**config.mk**
```make
export PLATFORM = ihp-sg13g2
export DESIGN_NAME = seg7_value_driver
export DESIGN_NICKNAME = d
export VERILOG_FILES = /design/src/rtl/seg7_pkg.sv /design/src/rtl/bin2bcd_serial.sv /design/src/rtl/seg7_value_driver.sv
export SDC_FILE = /design/constraint.sdc
export NUM_CORES = 1
export LEC_CHECK = 0
export BUFFER_PORTS_ARGS = -buffer_cell sg13g2_buf_2
export CAP_MARGIN = 20
export CORE_MARGIN = 22
export CORE_UTILIZATION = 63
export DETAILED_ROUTE_END_ITERATION = 10
export PLACE_DENSITY = 0.94
export SETUP_SLACK_MARGIN = 0.02
export SLEW_MARGIN = 0
export SYNTH_ARGS = -nofsm -noshare
export SYNTH_HDL_FRONTEND = slang
export SYNTH_SLANG_ARGS = --single-unit
```
**constraint.sdc**
```tcl
create_clock -name max10_clk1_50 -period 3.21 [get_ports max10_clk1_50]
set_clock_uncertainty 0.1 [all_clocks]
set_input_delay 0.1605 -clock max10_clk1_50 [delete_from_list [all_inputs] [get_ports max10_clk1_50]]
set_output_delay 0.1605 -clock max10_clk1_50 [all_outputs]
set_load 0.1 [all_outputs]
```
**src/rtl/seg7_pkg.sv**
```systemverilog
// Shared types, seven-segment constants and the digit encoder
// for the seg7 value driver.
package seg7_pkg;

  typedef enum logic [1:0] {
    ST_IDLE    = 2'd0,
    ST_CONVERT = 2'd1,
    ST_LOAD    = 2'd2
  } state_e;

  localparam logic [7:0] SEG7_BLANK = 8'hFF;
  localparam logic [7:0] SEG7_DASH  = 8'hBF;

  // Active-low, bit0=a .. bit6=g
  localparam logic [6:0] SEG7_DIGIT [10] = '{
    7'h40, 7'h79, 7'h24, 7'h30, 7'h19,
    7'h12, 7'h02, 7'h78, 7'h00, 7'h10
  };

  function automatic logic [6:0] seg7_encode(input logic [3:0] nib);
    logic [6:0] code;
    code = SEG7_BLANK[6:0];
    if (nib < 4'd10) code = SEG7_DIGIT[nib];
    return code;
  endfunction

  function automatic int unsigned seg7_max(input int digits);
    int unsigned m;
    m = 1;
    for (int i = 0; i < digits; i++) m = m * 10;
    return m - 1;
  endfunction

endpackage

```
**src/rtl/bin2bcd_serial.sv**
```systemverilog
// Serial double-dabble converter: one input bit per clock.
// busy drops during the final shift so the caller leaves on that edge.
module bin2bcd_serial
  import seg7_pkg::*;
#(
  parameter int BIN_W  = 20,
  parameter int DIGITS = 6
) (
  input  logic                  clk_i,
  input  logic                  rst_i,
  input  logic                  start_i,
  input  logic [BIN_W-1:0]      bin_i,
  output logic                  busy_o,
  output logic [4*DIGITS-1:0]   bcd_o
);

  localparam int SR_W  = 4*DIGITS + BIN_W;
  localparam int CNT_W = $clog2(BIN_W + 1);

  logic [SR_W-1:0]  sr_q, sr_d, adj;
  logic [CNT_W-1:0] cnt_q, cnt_d;

  always_comb begin
    adj = sr_q;
    for (int i = 0; i < DIGITS; i++) begin
      if (sr_q[BIN_W+4*i +: 4] >= 4'd5)
        adj[BIN_W+4*i +: 4] = sr_q[BIN_W+4*i +: 4] + 4'd3;
    end
  end

  always_comb begin
    sr_d  = sr_q;
    cnt_d = cnt_q;
    if (start_i) begin
      sr_d  = {{(4*DIGITS){1'b0}}, bin_i};
      cnt_d = CNT_W'(BIN_W);
    end else if (cnt_q != '0) begin
      sr_d  = adj << 1;
      cnt_d = cnt_q - 1'b1;
    end
  end

  always_ff @(posedge clk_i) begin
    if (rst_i) begin
      sr_q  <= '0;
      cnt_q <= '0;
    end else begin
      sr_q  <= sr_d;
      cnt_q <= cnt_d;
    end
  end

  assign busy_o = cnt_q > CNT_W'(1);
  assign bcd_o  = sr_q[SR_W-1 -: 4*DIGITS];

endmodule

```
**src/rtl/seg7_value_driver.sv**
```systemverilog
// Binary value to six active-low seven-segment codes via serial BCD.
// Define SEG7_LZ_BLANK_EN to blank leading zero digits.
module seg7_value_driver
  import seg7_pkg::*;
#(
  parameter int DIGITS = 6,
  parameter int BIN_W  = 20
) (
  input  logic              max10_clk1_50,
  input  logic              reset,
  input  logic [BIN_W-1:0]  value,
  input  logic [DIGITS-1:0] dp,
  input  logic              value_valid,
  output logic              value_ready,
  output logic              done,
  output logic [7:0]        hex0,
  output logic [7:0]        hex1,
  output logic [7:0]        hex2,
  output logic [7:0]        hex3,
  output logic [7:0]        hex4,
  output logic [7:0]        hex5
);

  localparam logic [31:0] MAX_VAL = 32'(seg7_max(DIGITS));

  state_e              state_q, state_d;
  logic [DIGITS-1:0]   dp_q;
  logic                ovf_q;
  logic                done_q;
  logic [7:0]          hex_q [DIGITS];
  logic [7:0]          enc   [DIGITS];
  logic                start;
  logic                busy;
  logic [4*DIGITS-1:0] bcd;
`ifdef SEG7_LZ_BLANK_EN
  logic                lz;
`endif

  assign value_ready = (state_q == ST_IDLE) && !reset;
  assign start       = value_valid && value_ready;

  bin2bcd_serial #(
    .BIN_W  (BIN_W),
    .DIGITS (DIGITS)
  ) u_bcd (
    .clk_i   (max10_clk1_50),
    .rst_i   (reset),
    .start_i (start),
    .bin_i   (value),
    .busy_o  (busy),
    .bcd_o   (bcd)
  );

  always_comb begin
    state_d = state_q;
    unique case (state_q)
      ST_IDLE:    if (start) state_d = ST_CONVERT;
      ST_CONVERT: if (!busy) state_d = ST_LOAD;
      ST_LOAD:    state_d = ST_IDLE;
      default:    state_d = ST_IDLE;
    endcase
  end

  always_comb begin
    for (int i = 0; i < DIGITS; i++) begin
      enc[i] = {~dp_q[i], seg7_encode(bcd[4*i +: 4])};
      if (ovf_q) enc[i] = {~dp_q[i], SEG7_DASH[6:0]};
    end
`ifdef SEG7_LZ_BLANK_EN
    // Walk down from the top digit; hex0 always shows
    lz = 1'b1;
    for (int i = DIGITS-1; i > 0; i--) begin
      lz = lz && (bcd[4*i +: 4] == 4'd0);
      if (lz && !ovf_q) enc[i] = {~dp_q[i], SEG7_BLANK[6:0]};
    end
`endif
  end

  always_ff @(posedge max10_clk1_50) begin
    if (reset) begin
      state_q <= ST_IDLE;
      done_q  <= 1'b0;
      dp_q    <= '0;
      ovf_q   <= 1'b0;
      for (int i = 0; i < DIGITS; i++) hex_q[i] <= SEG7_BLANK;
    end else begin
      state_q <= state_d;
      done_q  <= (state_q == ST_LOAD);
      if (start) begin
        dp_q  <= dp;
        ovf_q <= 32'(value) > MAX_VAL;
      end
      if (state_q == ST_LOAD)
        for (int i = 0; i < DIGITS; i++) hex_q[i] <= enc[i];
    end
  end

  assign done = done_q;
  assign hex0 = hex_q[0];
  assign hex1 = hex_q[1];
  assign hex2 = hex_q[2];
  assign hex3 = hex_q[3];
  assign hex4 = hex_q[4];
  assign hex5 = hex_q[5];

endmodule

```
### After elaboration in Yosys (flattened, before gate mapping)

Memory sizes are Yosys's and may differ from the RTL's.
Index checks and enable logic that the tools add are counted.

| storage, ports and cells | value |
|---|---|
| memories | 7 |
| memory bits (read-only) | 672 |
| register bits | 59 |
| RAM bits | 48 |
| input port bits | 29 |
| output and inout bits | 50 |
| word-level logic and storage cells | 120 |

| operators by class | value |
|---|---|
| equality and inequality tests | 4 |
| add/sub/neg operators | 7 |
| magnitude comparators | 20 |
| bitwise operators | 18 |
| reduce and logical (&&, ||, !) cells | 8 |
| mux-type cells | 48 |

Memory list:

| name | depth | bits a word | read ports | clocked after Yosys merged registers in | wr ports | RTL line | text |
|---|---|---|---|---|---|---|---|
| (no name shown) | 16 | 7 | 1 | 0 | 0 | seg7_pkg.sv:23 | `if (nib < 4'd10) code = SEG7_DIGIT[nib];` |
| (no name shown) | 16 | 7 | 1 | 0 | 0 | seg7_pkg.sv:23 |  |
| (no name shown) | 16 | 7 | 1 | 0 | 0 | seg7_pkg.sv:23 |  |
| (no name shown) | 16 | 7 | 1 | 0 | 0 | seg7_pkg.sv:23 |  |
| (no name shown) | 16 | 7 | 1 | 0 | 0 | seg7_pkg.sv:23 |  |
| (no name shown) | 16 | 7 | 1 | 0 | 0 | seg7_pkg.sv:23 |  |
| +1 memories | n/a | n/a | n/a | n/a | n/a | n/a |  |

Operators with widths:

| operator | number |
|---|---|
| two-way mux 7 bit | 24 |
| two-way mux 8 bit | 6 |
| two-way mux 20 bit | 2 |
| greater-or-equal comparator 5 bit, second input constant | 6 |
| NOT 4 -> 5 bit | 6 |
| greater-or-equal comparator 4 x 3 -> 1 bit, second input constant | 6 |
| < comparator 4 bit, second input constant | 6 |
| adder 4 x 2 -> 4 bit, second input constant | 5 |
| greater-than comparator 20 bit, second input constant | 1 |
| two-way mux 4 bit | 5 |
| two-way mux 5 bit | 2 |
| NOT 1 bit | 6 |
| bitwise OR 1 bit | 6 |
| greater-than comparator 5 x 1 -> 1 bit, second input constant | 1 |
| two-way mux 1 bit | 5 |
| nonzero test 5 bit | 1 |
| subtractor 5 x 1 -> 5 bit, second input constant | 1 |
| two-way mux 2 bit | 2 |
| inequality test 2 bit, second input constant | 2 |
| case mux 2 bit (2 select lines) | 1 |
| adder 3 x 2 -> 3 bit, second input constant | 1 |
| two-way mux 3 bit | 1 |
| == test 2 x 1 -> 1 bit, second input constant | 1 |
| == test 2 bit, second input constant | 1 |
| 6 further kinds | 7 |

### Logic depth before layout (Yosys ltp)

Gate-level depths: netlist of the first run.

| depth | value |
|---|---|
| depth after elaboration | 7 |
| depth in mapped cells | 8 |
| depth with buffers taken out | 4 |

### Cells and area by module

A second synthesis of the first run with hierarchy kept.

| second synthesis, totals | value |
|---|---|
| cell total of the unflattened synthesis | 681 |
| area, all modules | 10,846.2 µm² |

By module, submodules not included:

| module | times used | cells each | area each (µm²) | seq. area each (µm²) |
|---|---|---|---|---|
| seg7_value_driver | 1 | 386 | 5,719.2 | 2,841.4 |
| bin2bcd_serial | 1 | 295 | 5,127.0 | 2,400.5 |

### Worst setup path before layout of the first run

OpenSTA, ideal clock, no wires.

| timing path | value |
|---|---|
| path type | input to output |
| from | input reset |
| to | output value_ready |
| path slack | 1.712 ns |
| data required time | 2.949 ns |
| buffers on the path | 1 |
| arrival | 1.238 ns |
| stages on the path | 2 |
| path through | buf_1 > nor3_1 |

| on the way | value |
|---|---|
| longest elaborated chain between the ends | 2 |

Ends and longest elaborated chain:

| item | RTL line | text |
|---|---|---|
| from (decl) | seg7_value_driver.sv:10 | `input logic reset,` |
| logical NOT 1 bit | seg7_value_driver.sv:39 | `assign value_ready = (state_q == ST_IDLE) && !reset;` |
| logical AND 1 bit | seg7_value_driver.sv:39 |  |
| to (decl) | seg7_value_driver.sv:14 | `output logic value_ready,` |

Every way passes these cells.

### Final worst setup path of the first run

| timing path | value |
|---|---|
| from | register u_bcd.cnt_q[2] |
| to | register u_bcd.sr_q[15] |

| on the way | value |
|---|---|
| longest elaborated chain between the ends | 2 |

Ends and longest elaborated chain:

| item | RTL line | text |
|---|---|---|
| from (decl) | bin2bcd_serial.sv:21 | `logic [CNT_W-1:0] cnt_q, cnt_d;` |
| from (signal assigned) | bin2bcd_serial.sv:49 | `cnt_q <= cnt_d;` |
| nonzero test 5 bit | bin2bcd_serial.sv:37 | `end else if (cnt_q != '0) begin` |
| nonzero test 2 bit (no line) | n/a |  |
| to (signal assigned) | bin2bcd_serial.sv:48 | `sr_q <= sr_d;` |
| to (decl) | bin2bcd_serial.sv:20 | `logic [SR_W-1:0] sr_q, sr_d, adj;` |

Every way passes these cells.
A chain may end at the register's enable or synchronous reset.

==> flow_summary.json, run 1 <==
{
  "routed_via_density": 5.93,
  "fp.dieW_um": 175,
  "clkLatencyLatePin_ps": 340,
  "pwr-share-seq_pct": 57.3,
  "cts.htree.levels": 4,
  "fin_crit_sh_pct": 55.4,
  "numCtsBuffers": 17,
  "initial_utilization_pct": 64.4,
  "netlist_instances": 687,
  "worstMarginPinSlew_ps": 437,
  "final-hold-violation-count": 0,
  "metal2_length_mm": 12.1,
  "dieArea_sq_um": 30600,
  "critical_path.endpoint_type": "flip-flop",
  "postCtsSetupBuffers": 0,
  "setup_tns_ps": 0,
  "synthFlopType": "dfrbpq_1",
  "io_buffers": 78,
  "cts_resized": 0,
  "clk_pin_slew_ps": 40,
  "drt-total-wl_mm": 21.8,
  "p_sw_uw": 847,
  "drv_cap": 0,
  "dr_wl_metal4_mm": 1.04,
  "crit_type": "reg2reg",
  "drc": 0,
  "metal3_length_mm": 8.68,
  "drtPass1Iterations": 4,
  "leakagePower_nw": 330,
  "hold_buffers": 29,
  "floorplan.rows": 34,
  "rsz0062_at_grt": "no",
  "grt_pass1_vias": 5491,
  "hp-class": "in2reg",
  "antenna_cells": 0,
  "drtAntennaViolNets": 0,
  "maxSlewHeadroom_pct": 82.6,
  "vias": 5466,
  "startpoint_type": "flip-flop",
  "violations": "max-fanout violations",
  "p_per_area_nw_per_um2": 261,
  "max_clock_freq_ghz": 0.562,
  "p_sw_share_pct": 25.2,
  "syn_area_per_cell_sq_um": 15.7,
  "grt-ovfl-total": 0,
  "ir_worst_vdd_uv": 3350,
  "grt_use_total_pct": 9.94,
  "worstPathRequired_ps": 3330,
  "instances_no_fill": 922,
  "dpl.hpwl_mm": 16.4,
  "arrival_ps": 1900,
  "outcome": "complete, but fails checks",
  "internal-power_mw": 2.52,
  "synth_area_sq_um": 10800,
  "die_h_um": 175,
  "wire_per_inst_um": 23.7,
  "ys_ff_latch": 107,
  "yosys_warnings": 1,
  "cts_root_buffer": "buf_4",
  "fp.coreArea_sq_um": 16800,
  "ys_types": 35,
  "antenna_found_initial": 0,
  "cts_tree": "built",
  "tap_cells": 0,
  "fin_nets": 948,
  "cts_buffer_depth": 2,
  "gp_congestion": 0.535,
  "dp_cells": 871,
  "drt-initial-drc-count": 339,
  "power_mw": 3.37,
  "drive_above_1_share_pct": 14.0,
  "critPathMaxFanout": 7,
  "slew_violations": 0,
  "drv_fanout": 1,
  "grt_pass1_wl_mm": 35.5,
  "area_growth_pct": 19.5,
  "fillers": 695,
  "p_comb_share_pct": 22.2,
  "pin_count": 79,
  "grt_max_degree": 17,
  "seq_area_frac_synth_pct": 48.5,
  "report.final.setup_viol": 0,
  "finalCriticalPeriod_ps": 1780,
  "clockPowerShare_pct": 20.5,
  "clkSinkCount": 107
}
[layer usage]
| metal | track usage, % | up-vias | part of all wire, % |
|---|---|---|---|
| Metal5 | 0 | - | 0.069 |
| Metal4 | 0.563 | 4 | 4.8 |
| Metal3 | 13.8 | 191 | 40 |
| Metal2 | 27.1 | 2490 | 55 |
| Metal1 | - | 2781 | - |
[power by group through the flow]
stage               logic, mW  clock network [mW]  registers [mW]
floorplan               0.528                   0            2.04
global route            0.810               0.752            1.94
finish                  0.748               0.690            1.93
global placement        0.673                   0            1.94
CTS                     0.734               0.705            1.93
detailed placement      0.707                   0            1.94
[metrics by stage]
stage / hold WS (ps) / setup slack (ps) / cell area, sq um / util [%]
CTS: 27.3 / 1480 / 12900 / 76.9
floorplan: 145 / 1710 / 11600 / -
finish: 47.5 / 1430 / 12900 / 76.9
global route: 61.8 / 1370 / 12900 / 76.9
global placement: 153 / 1690 / 12000 / 71.6
detailed placement: 160 / 1600 / 12000 / 71.6
[area by class of cell]
| cell class | count | area (sq um) | area share [%] |
|---|---|---|---|
| clock buffers | 17 | 392 | 3.04 |
| clock inverters | 5 | 27.2 | 0.211 |
| inverters | 81 | 441 | 3.42 |
| multi-input cells | 430 | 4360 | 33.7 |
| flip-flops and latches | 107 | 5240 | 40.6 |
| tie cells | 107 | 777 | 6.02 |
| repair buffers | 175 | 1670 | 13.0 |
[cell families after synthesis]
family	after synthesis	share of synthesized area, %
AOI/OAI and AO/OA	223	21.2
xor gates and xnor gates	7	0.941
buffers and inverters	149	11.1
DFF	107	48.5
muxes	23	4.13
other	1	0.0672
and+or+nand+nor	177	14.1
[cells in the mapped netlist, types with 4 or more instances]
| cell | instances | area (sq um) |
|---|---|---|
| a21o_1 | 11 | 140 |
| buf_8 | 10 | 236 |
| xnor2_1 | 7 | 102 |
| dfrbpq_1 | 107 | 5240 |
| and3_1 | 4 | 50.8 |
| nand2_1 | 30 | 218 |
| mux2_1 | 7 | 127 |
| or2_1 | 14 | 127 |
| a21oi_1 | 64 | 581 |
| buf_2 | 24 | 218 |
| nor2_1 | 55 | 399 |
| a22oi_1 | 49 | 532 |
| nand3_1 | 11 | 99.8 |
| buf_1 | 31 | 225 |
| nand2b_1 | 9 | 81.6 |
| inv_1 | 81 | 441 |
| and2_1 | 17 | 154 |
| a21oi_2 | 11 | 160 |
| mux2_2 | 16 | 319 |
| nor3_1 | 19 | 172 |
| nor4_1 | 5 | 54.4 |
| a221oi_1 | 14 | 203 |
| o21ai_1 | 74 | 671 |
[critical path: stages (launching register included)]
cell and delay, ps:
dfrbpq_1 240, or3_1 270, nor2_2 150, buf_1 220, mux2_2 230, a21oi_2 80
dlygate4sd3_1 380
[sequential cells by signal (all words and copies together), names as in the netlist]
register	flops
state_q	2
dp_q	6
done	1
u_bcd.sr_q	44
u_bcd.cnt_q	5
ovf_q	1
hex_q	48
[placed cells by master, fill, tap and decap left out, types with 11 or more instances in the layout]
cell type,n
a221oi_1,14
nand2_1,30
nand3_1,11
a21oi_1,64
buf_1,68
nor2_1,55
or2_1,14
buf_8,16
a22oi_1,49
dfrbpq_1,107
buf_2,78
tiehi,107
nor3_1,19
a21o_1,11
o21ai_1,74
dlygate4sd3_1,29
and2_1,17
inv_1,86
a21oi_2,11
mux2_2,16
[path summary, 6_finish.rpt]
kind | from | to | slack (ps) | cells after the start
min reg2reg | dp_q[4]$_SDFFE_PP0P_ | hex_q[4][7]$_SDFFCE_PN1P_ | 170 | 1
max reg2reg | u_bcd.cnt_q[2]$_SDFFE_PP0P_ | u_bcd.sr_q[15]$_SDFFE_PP0P_ | 1430 | 6
max | u_bcd.cnt_q[2]$_SDFFE_PP0P_ | u_bcd.sr_q[15]$_SDFFE_PP0P_ | 1430 | 6
min | reset | u_bcd.sr_q[0]$_SDFFE_PP0P_ | 50 | 3
No activity file was read; power rests on OpenSTA's default activity.
==> run 2: changes to the inputs <==
- ABC_AREA: not set -> 1
- CORE_UTILIZATION: 63 -> 52
- PLACE_DENSITY: 0.94 -> 0.84
- clock period: 3.21 -> 1.57 ns (I/O delays scaled with it)
==> run 2 against run 1 <==
Compared with the run above: area after synthesis decreased by 7.6%; via count fell by 11%; the flow still finishes with violations (max-fanout violations); cell count down 3.0%; combinational power grew to 4.3 times the previous value; critical path depth is 1 higher; wire length down 13%; critical path type unchanged; utilization is 12 points lower.
==> flow_summary.json, run 2 <==
{
  "outcome": "complete, but fails checks",
  "violations": "max-fanout violations",
  "critical_path.endpoint_type": "flip-flop",
  "cts_tree": "built",
  "fin_crit_sh_pct": 93.7,
  "drive_above_1_share_pct": 13.1,
  "synth_area_sq_um": 9980,
  "dpl.hpwl_mm": 14.1,
  "p_per_area_nw_per_um2": 773,
  "drtAntennaViolNets": 0,
  "final-hold-violation-count": 0,
  "fin_nets": 920,
  "path_buf_inv": 2,
  "startpoint_type": "flip-flop",
  "slew_violations": 0,
  "drv_cap": 0,
  "seqCellArea_sq_um": 5240,
  "grt_use_total_pct": 7.76,
  "wire_per_inst_um": 21.1,
  "final_common_cell": "tiehi",
  "drv_fanout": 1,
  "cts.htree.levels": 4,
  "instances_no_fill": 894,
  "fp.dieW_um": 183,
  "io_buffers": 78,
  "numCtsBuffers": 17,
  "antenna_found_initial": 0,
  "crit_type": "reg2reg",
  "fillers": 965,
  "tap_cells": 0,
  "fin_util_pct": 65.0,
  "largest_reg_flops": 48,
  "rsz0062_at_grt": "no",
  "grt-ovfl-total": 0,
  "leakagePower_nw": 477,
  "vias": 4851,
  "worstMarginPinSlew_ps": 470,
  "synth.most_common_cell": "dfrbpq_1",
  "drt-initial-drc-count": 394,
  "dp_cells": 838,
  "grt_pass1_vias": 4890,
  "initial_utilization_pct": 53.1,
  "yosysTopAreaCellShare_pct": 52.5,
  "seq_area_frac_synth_pct": 52.5,
  "setup_tns_ps": 0,
  "cts_root_buffer": "buf_4",
  "gp_congestion": 0.524,
  "metal2_length_mm": 10.5,
  "crit_family": "buffers and inverters",
  "arrival_ps": 1600,
  "reg_top3": "hex_q: 48 flops, u_bcd.sr_q: 44 flops, dp_q: 6 flops",
  "floorplan.rows": 36,
  "antenna_cells": 0,
  "area_growth_pct": 22.5,
  "hp-class": "in2reg",
  "routed_via_density": 5.43,
  "ir_worst_vdd_uv": 10600,
  "cts_buffer_depth": 2,
  "final_area_sq_um": 12200,
  "metal3_length_mm": 7.66,
  "power_mw": 9.45,
  "netlist_instances": 664,
  "yosys_warnings": 1,
  "maxSlewHeadroom_pct": 81.3,
  "die_h_um": 183,
  "r2r_slack_ps": 100,
  "pin_count": 79,
  "drt-total-wl_mm": 18.9,
  "drtPass1Iterations": 4,
  "synth_common_cells": "dfrbpq_1 (107), nand2_1 (90), inv_1 (79), nor2_1 (58), o21ai_1 (51)",
  "largest_register": "hex_q",
  "report.final.setup_viol": 0,
  "clkSinkCount": 107,
  "fp.coreArea_sq_um": 18800,
  "ys_ff_latch": 107,
  "dr_wl_metal4_um": 672,
  "dieArea_sq_um": 33300,
  "critPathMaxFanout": 7,
  "synthFlopType": "dfrbpq_1",
  "synth_top_area_cell": "dfrbpq_1",
  "syn_area_per_cell_sq_um": 15.0,
  "grt_max_degree": 17,
  "synth_area_leaders": "dfrbpq_1 (53%), nand2_1 (6.5%), o21ai_1 (4.6%)",
  "worstPathRequired_ps": 1700,
  "max_clock_freq_ghz": 0.680,
  "cp_slowest_stage_delay_ps": 380,
  "clkLatencyLatePin_ps": 340,
  "crit_path_top_delay_cell": "dlygate4sd3_1",
  "ys_types": 28,
  "clk_pin_slew_ps": 40,
  "cp_cell_sequence": "nor2_2 -> nand2_1 -> nor2b_2 -> buf_2 -> nand3_1 -> a21oi_1 -> dlygate4sd3_1",
  "place_area_sq_um": 11300,
  "final_cell_mix": "tiehi (107), dfrbpq_1 (106), nand2_1 (90), inv_1 (84), buf_2 (82)",
  "multi_input_area_sq_um": 3800,
  "drc": 0,
  "finalCriticalPeriod_ps": 1470,
  "grt_pass1_wl_mm": 29.9
}
==> run 2: changes by cell type after synthesis, moves of 14 or more <==
| cell | delta |
|---|---|
| nand3_1 | +22 |
| o21ai_1 | -23 |
| nand2_1 | +60 |
| mux2_2 | -16 |
| nor3_1 | +26 |
| a21oi_1 | -25 |
| a221oi_1 | -14 |
==> run 2: where the power goes <==
| part | switching, mW | internal (mW) |
|---|---|---|
| sequential | 0.413 | 4.42 |
| combinational | 2.14 | 1.05 |
| clock | 0.635 | 0.779 |
| total | 3.19 | 6.26 |
==> run 2: cell families after synthesis <==
group	synth area share (%)
xor gates and xnor gates	1.60
and+or+nand+nor	23.7
AOI/OAI and AO/OA	12.7
buffers and inverters	9.34
other	0.0727
DFF	52.5
==> run 2: final timing paths <==
| path | from | endpoint | depth (start not counted) |
|---|---|---|---|
| worst max-delay path | u_bcd.cnt_q[0]$_SDFFE_PP0P_ | u_bcd.sr_q[0]$_SDFFE_PP0P_ | 7 |
| worst max register to register | u_bcd.cnt_q[0]$_SDFFE_PP0P_ | u_bcd.sr_q[0]$_SDFFE_PP0P_ | 7 |
| worst min register to register | hex_q[5][7]$_SDFFCE_PN1P_ | hex_q[5][7]$_SDFFCE_PN1P_ | 2 |
| worst min-delay path | dp[1] | dp_q[1]$_SDFFE_PP0P_ | 4 |
==> run 2: worst reg2reg max path, stage by stage, from the launching register on <==
cell and delay [ps]:
dfrbpq_1 220, nor2_2 100, nand2_1 100, nor2b_2 100
buf_2 140, nand3_1 110, a21oi_1 100, dlygate4sd3_1 380
==> run 2: through the flow <==
| stage | setup slack (ps) | hold slack, ps |
|---|---|---|
| global route | 8.37 | 162 |
| CTS | 30.9 | 167 |
| finish | 98.9 | 189 |
| global placement | 283 | 153 |
| detailed placement | 238 | 158 |
| floorplan | 175 | 88.8 |
==> run 2: cell type report <==
type | count | area share (%)
inverters | 81 | 3.69
clock inverters | 5 | 0.223
multi-input cells | 425 | 31.1
flip-flops and latches | 107 | 42.9
clock buffers | 17 | 3.20
repair buffers | 152 | 12.5
tie cells | 107 | 6.35
==> run 2: timing repair <==
action                     4_1_cts  5_1_grt
gates resized for setup          0        5
setup endpoints to repair        0        3
hold endpoints to repair        30        0
hold buffers                    31        0
setup buffers                    0        3
==> run 2: routing by layer <==
layer / GRT usage (%) / part of all wire [%] / vias to the layer above
Metal3: 11.6 / 41 / 117
Metal1: - / - / 2606
Metal2: 20.4 / 56 / 2125
Metal5: 0 / 0.11 / -
Metal4: 0.0677 / 3.6 / 3
==> run 3: changes to the inputs <==
- ABC_AREA: 1 -> not set
- CORE_UTILIZATION: 52 -> 53
- SYNTH_HIERARCHICAL: not set -> 1
==> run 3 against run 2 <==
Compared with the run above: the run still ends with max-fanout violations unresolved; die area up 5.0%; flip-flop and latch count unchanged; global-route usage up 0.23 points.
==> flow_summary.json, run 3 <==
{
  "syn_area_per_cell_sq_um": 15.9,
  "reg_top3": "hex_q: 48 flops, u_bcd/sr_q: 44 flops, dp_q: 6 flops",
  "critical_path.endpoint_type": "flip-flop",
  "final_area_sq_um": 13900,
  "clk_pin_slew_ps": 30,
  "cp_cell_sequence": "dlygate4sd3_1 -> buf_2 -> nor3_2 -> nand2_2 -> buf_1 -> or3_1 -> a21oi_1 -> dlygate4sd3_1",
  "cp-endpoint": "ovf_q$_SDFFE_PP0P_",
  "fin_util_pct": 69.9,
  "largest_register": "hex_q",
  "synth_common_cells": "dfrbpq_1 (107), o21ai_1 (78), nor2_1 (60), a21oi_1 (59)",
  "drv_fanout": 1,
  "path_buf_inv": 4,
  "synth.most_common_cell": "dfrbpq_1",
  "tap_cells": 0,
  "antenna_found_initial": 0,
  "netlist_instances": 681,
  "fp.coreArea_sq_um": 19900,
  "worstMarginPinSlew_ps": 269,
  "floorplan.rows": 37,
  "crit_start": "reset",
  "holdWs_ps": 195,
  "slew_violations": 0,
  "rsz0062_at_grt": "no",
  "synth_top_area_cell": "dfrbpq_1",
  "seq_area_frac_synth_pct": 48.3,
  "grt_pass1_vias": 5269,
  "synth_area_sq_um": 10800,
  "grt_pass1_wl_mm": 32.5,
  "final-hold-violation-count": 0,
  "max_clock_freq_ghz": 0.690,
  "violations": "max-fanout violations",
  "synthXorXnorAreaFrac_pct": 0.937,
  "reg2reg_depth": 6,
  "drt-total-wl_mm": 20.5,
  "routed_via_density": 5.62,
  "crit_family": "buffers and inverters",
  "crit_type": "in2reg",
  "ir_worst_vdd_uv": 10000,
  "clkLatencyLatePin_ps": 300,
  "synth.area.mux_share_pct": 1.00,
  "maxSlewHeadroom_pct": 89.3,
  "drc": 0,
  "outcome": "complete, but fails checks",
  "critPathMaxFanout": 8,
  "cts_tree": "built",
  "drtAntennaViolNets": 0,
  "grt-ovfl-total": 0,
  "final_common_cell": "tiehi",
  "cp_num_cells": 8,
  "drtPass1Iterations": 4,
  "worstPathRequired_ps": 1650,
  "antenna_cells": 0,
  "cp_slowest_stage_delay_ps": 370,
  "wire_per_inst_um": 21.2,
  "drv_cap": 0,
  "synth_area_leaders": "dfrbpq_1 (48%), o21ai_1 (6.5%), a22oi_1 (5.5%)",
  "ys_types": 35,
  "die_h_um": 187,
  "report.final.setup_viol": 0,
  "cts_buffer_depth": 2,
  "grt_max_degree": 17,
  "place_area_sq_um": 12600,
  "ys_ff_latch": 107,
  "finalCriticalPeriod_ps": 1450,
  "r2r_slack_ps": 170,
  "final_cell_mix": "tiehi (107), dfrbpq_1 (106), buf_1 (95), buf_2 (85), o21ai_1 (78)",
  "initial_utilization_pct": 54.4,
  "dieArea_sq_um": 35000,
  "fp.dieW_um": 187,
  "worst_slack_ps": 121,
  "vias": 5426,
  "cts_resized": 0,
  "synthFlopType": "dfrbpq_1",
  "yosysTopAreaCellShare_pct": 48.3,
  "synthSimpleGateAreaFrac_pct": 23.5,
  "fin_nets": 981,
  "synth_comb_area_leader": "simple AND/OR/NAND/NOR gates",
  "arrival_ps": 1530,
  "startpoint_type": "input pin",
  "yosys_warnings": 5,
  "dpl.hpwl_mm": 15.5,
  "hp-class": "reg2reg",
  "largest_reg_flops": 48,
  "drive_above_1_share_pct": 17.6,
  "synth_compound_area_share_pct": 18.4,
  "cp_common_cell": "dlygate4sd3_1",
  "worstReg2RegEnd": "ovf_q$_SDFFE_PP0P_",
  "io_buffers": 78,
  "cts.htree.levels": 4,
  "grt_use_total_pct": 7.99,
  "gp_congestion": 0.521,
  "pin_count": 79,
  "reg2reg_from": "state_q[0]$_SDFFE_PP0P_",
  "cts_root_buffer": "buf_8",
  "crit_path_top_delay_cell": "dlygate4sd3_1",
  "area_growth_pct": 28.5,
  "leakagePower_nw": 455,
  "fin_crit_sh_pct": 92.3,
  "p_per_area_nw_per_um2": 587,
  "numCtsBuffers": 17,
  "drt-initial-drc-count": 276,
  "clkSinkCount": 107,
  "place_ws_ps": 255
}
## run 3: changes by cell type after synthesis, sizes merged, moves of 8 or more
cell and change:
xnor2 -10, nor4 +18, o21ai +27, or2 +9, a221oi +8, a21oi +19
nand4 -10, inv -25, or3 +8, nand3 -8, nand2 -52, a22oi +19
## run 3: timing repair
action / CTS / global route
hold endpoints to repair: 32 / 0
hold buffers: 30 / 0
setup buffers: 0 / 0
## run 3: layer usage
| metal | routed length, um | up-vias | global-route usage [%] |
|---|---|---|---|
| Metal2 | 11500 | 2378 | 21.4 |
| Metal4 | 737 | 0 | 0.144 |
| Metal3 | 8280 | 136 | 11.6 |
| Metal5 | 0 | - | 0 |
| Metal1 | - | 2912 | - |
## run 3: worst min-delay path by stage
stage,from,to,slack [ps],depth (start not counted)
6_report,hex_q[0][41]$_SDFFCE_PP1P_,hex_q[0][41]$_SDFFCE_PP1P_,200,2
5_1_grt,hex_q[0][16]$_SDFFCE_PP1P_,hex_q[0][16]$_SDFFCE_PP1P_,210,2
4_1_cts,hex_q[0][21]$_SDFFCE_PP1P_,hex_q[0][21]$_SDFFCE_PP1P_,200,2
3_5_place_dp,dp[3],dp_q[3]$_SDFFE_PP0P_,150,3
3_3_place_gp,dp[4],dp_q[4]$_SDFFE_PP0P_,150,3
2_1_floorplan,dp[0],dp_q[0]$_SDFFE_PP0P_,80,2
## run 3: report_power, final
group	internal [mW]	switching, mW
Clock	1.61	0.797
Sequential	3.92	0.147
Combinational	0.616	1.10
Total	6.14	2.04
## run 3: cell families (layout without fill, tap and decap cells)
group	after synthesis	in the layout
other	2	107
buffers and inverters	112	291
AO/OA/AOI/OAI	203	203
flip-flops	107	107
AND/OR/NAND/NOR	244	244
multiplexers	6	6
XOR/XNOR	7	7
## run 3: through the flow
step | power [mW] | setup TNS [ps] | std cells
floorplan | 5.40 | -4380 | 786
global placement | 5.70 | 0 | 903
detailed placement | 5.75 | 0 | 903
CTS | 8.22 | 0 | 965
global route | 8.49 | 0 | 965
finish | 8.19 | 0 | 965
## run 3: final cells by class
class                   count  area, sq um
clock buffers              27          822
multi-input cells         460         4810
tie cells                 107          777
inverters                  56          310
fillers                   978         6000
repair buffers            203         1950
clock inverters             5         27.2
flip-flops and latches    107         5240
## run 3: tightest hold or removal path, delay by kind of cell (launching register included)
kind	cells	cell delay [ps]
flops	1	170
compound gates	1	50
buf+inv	1	30
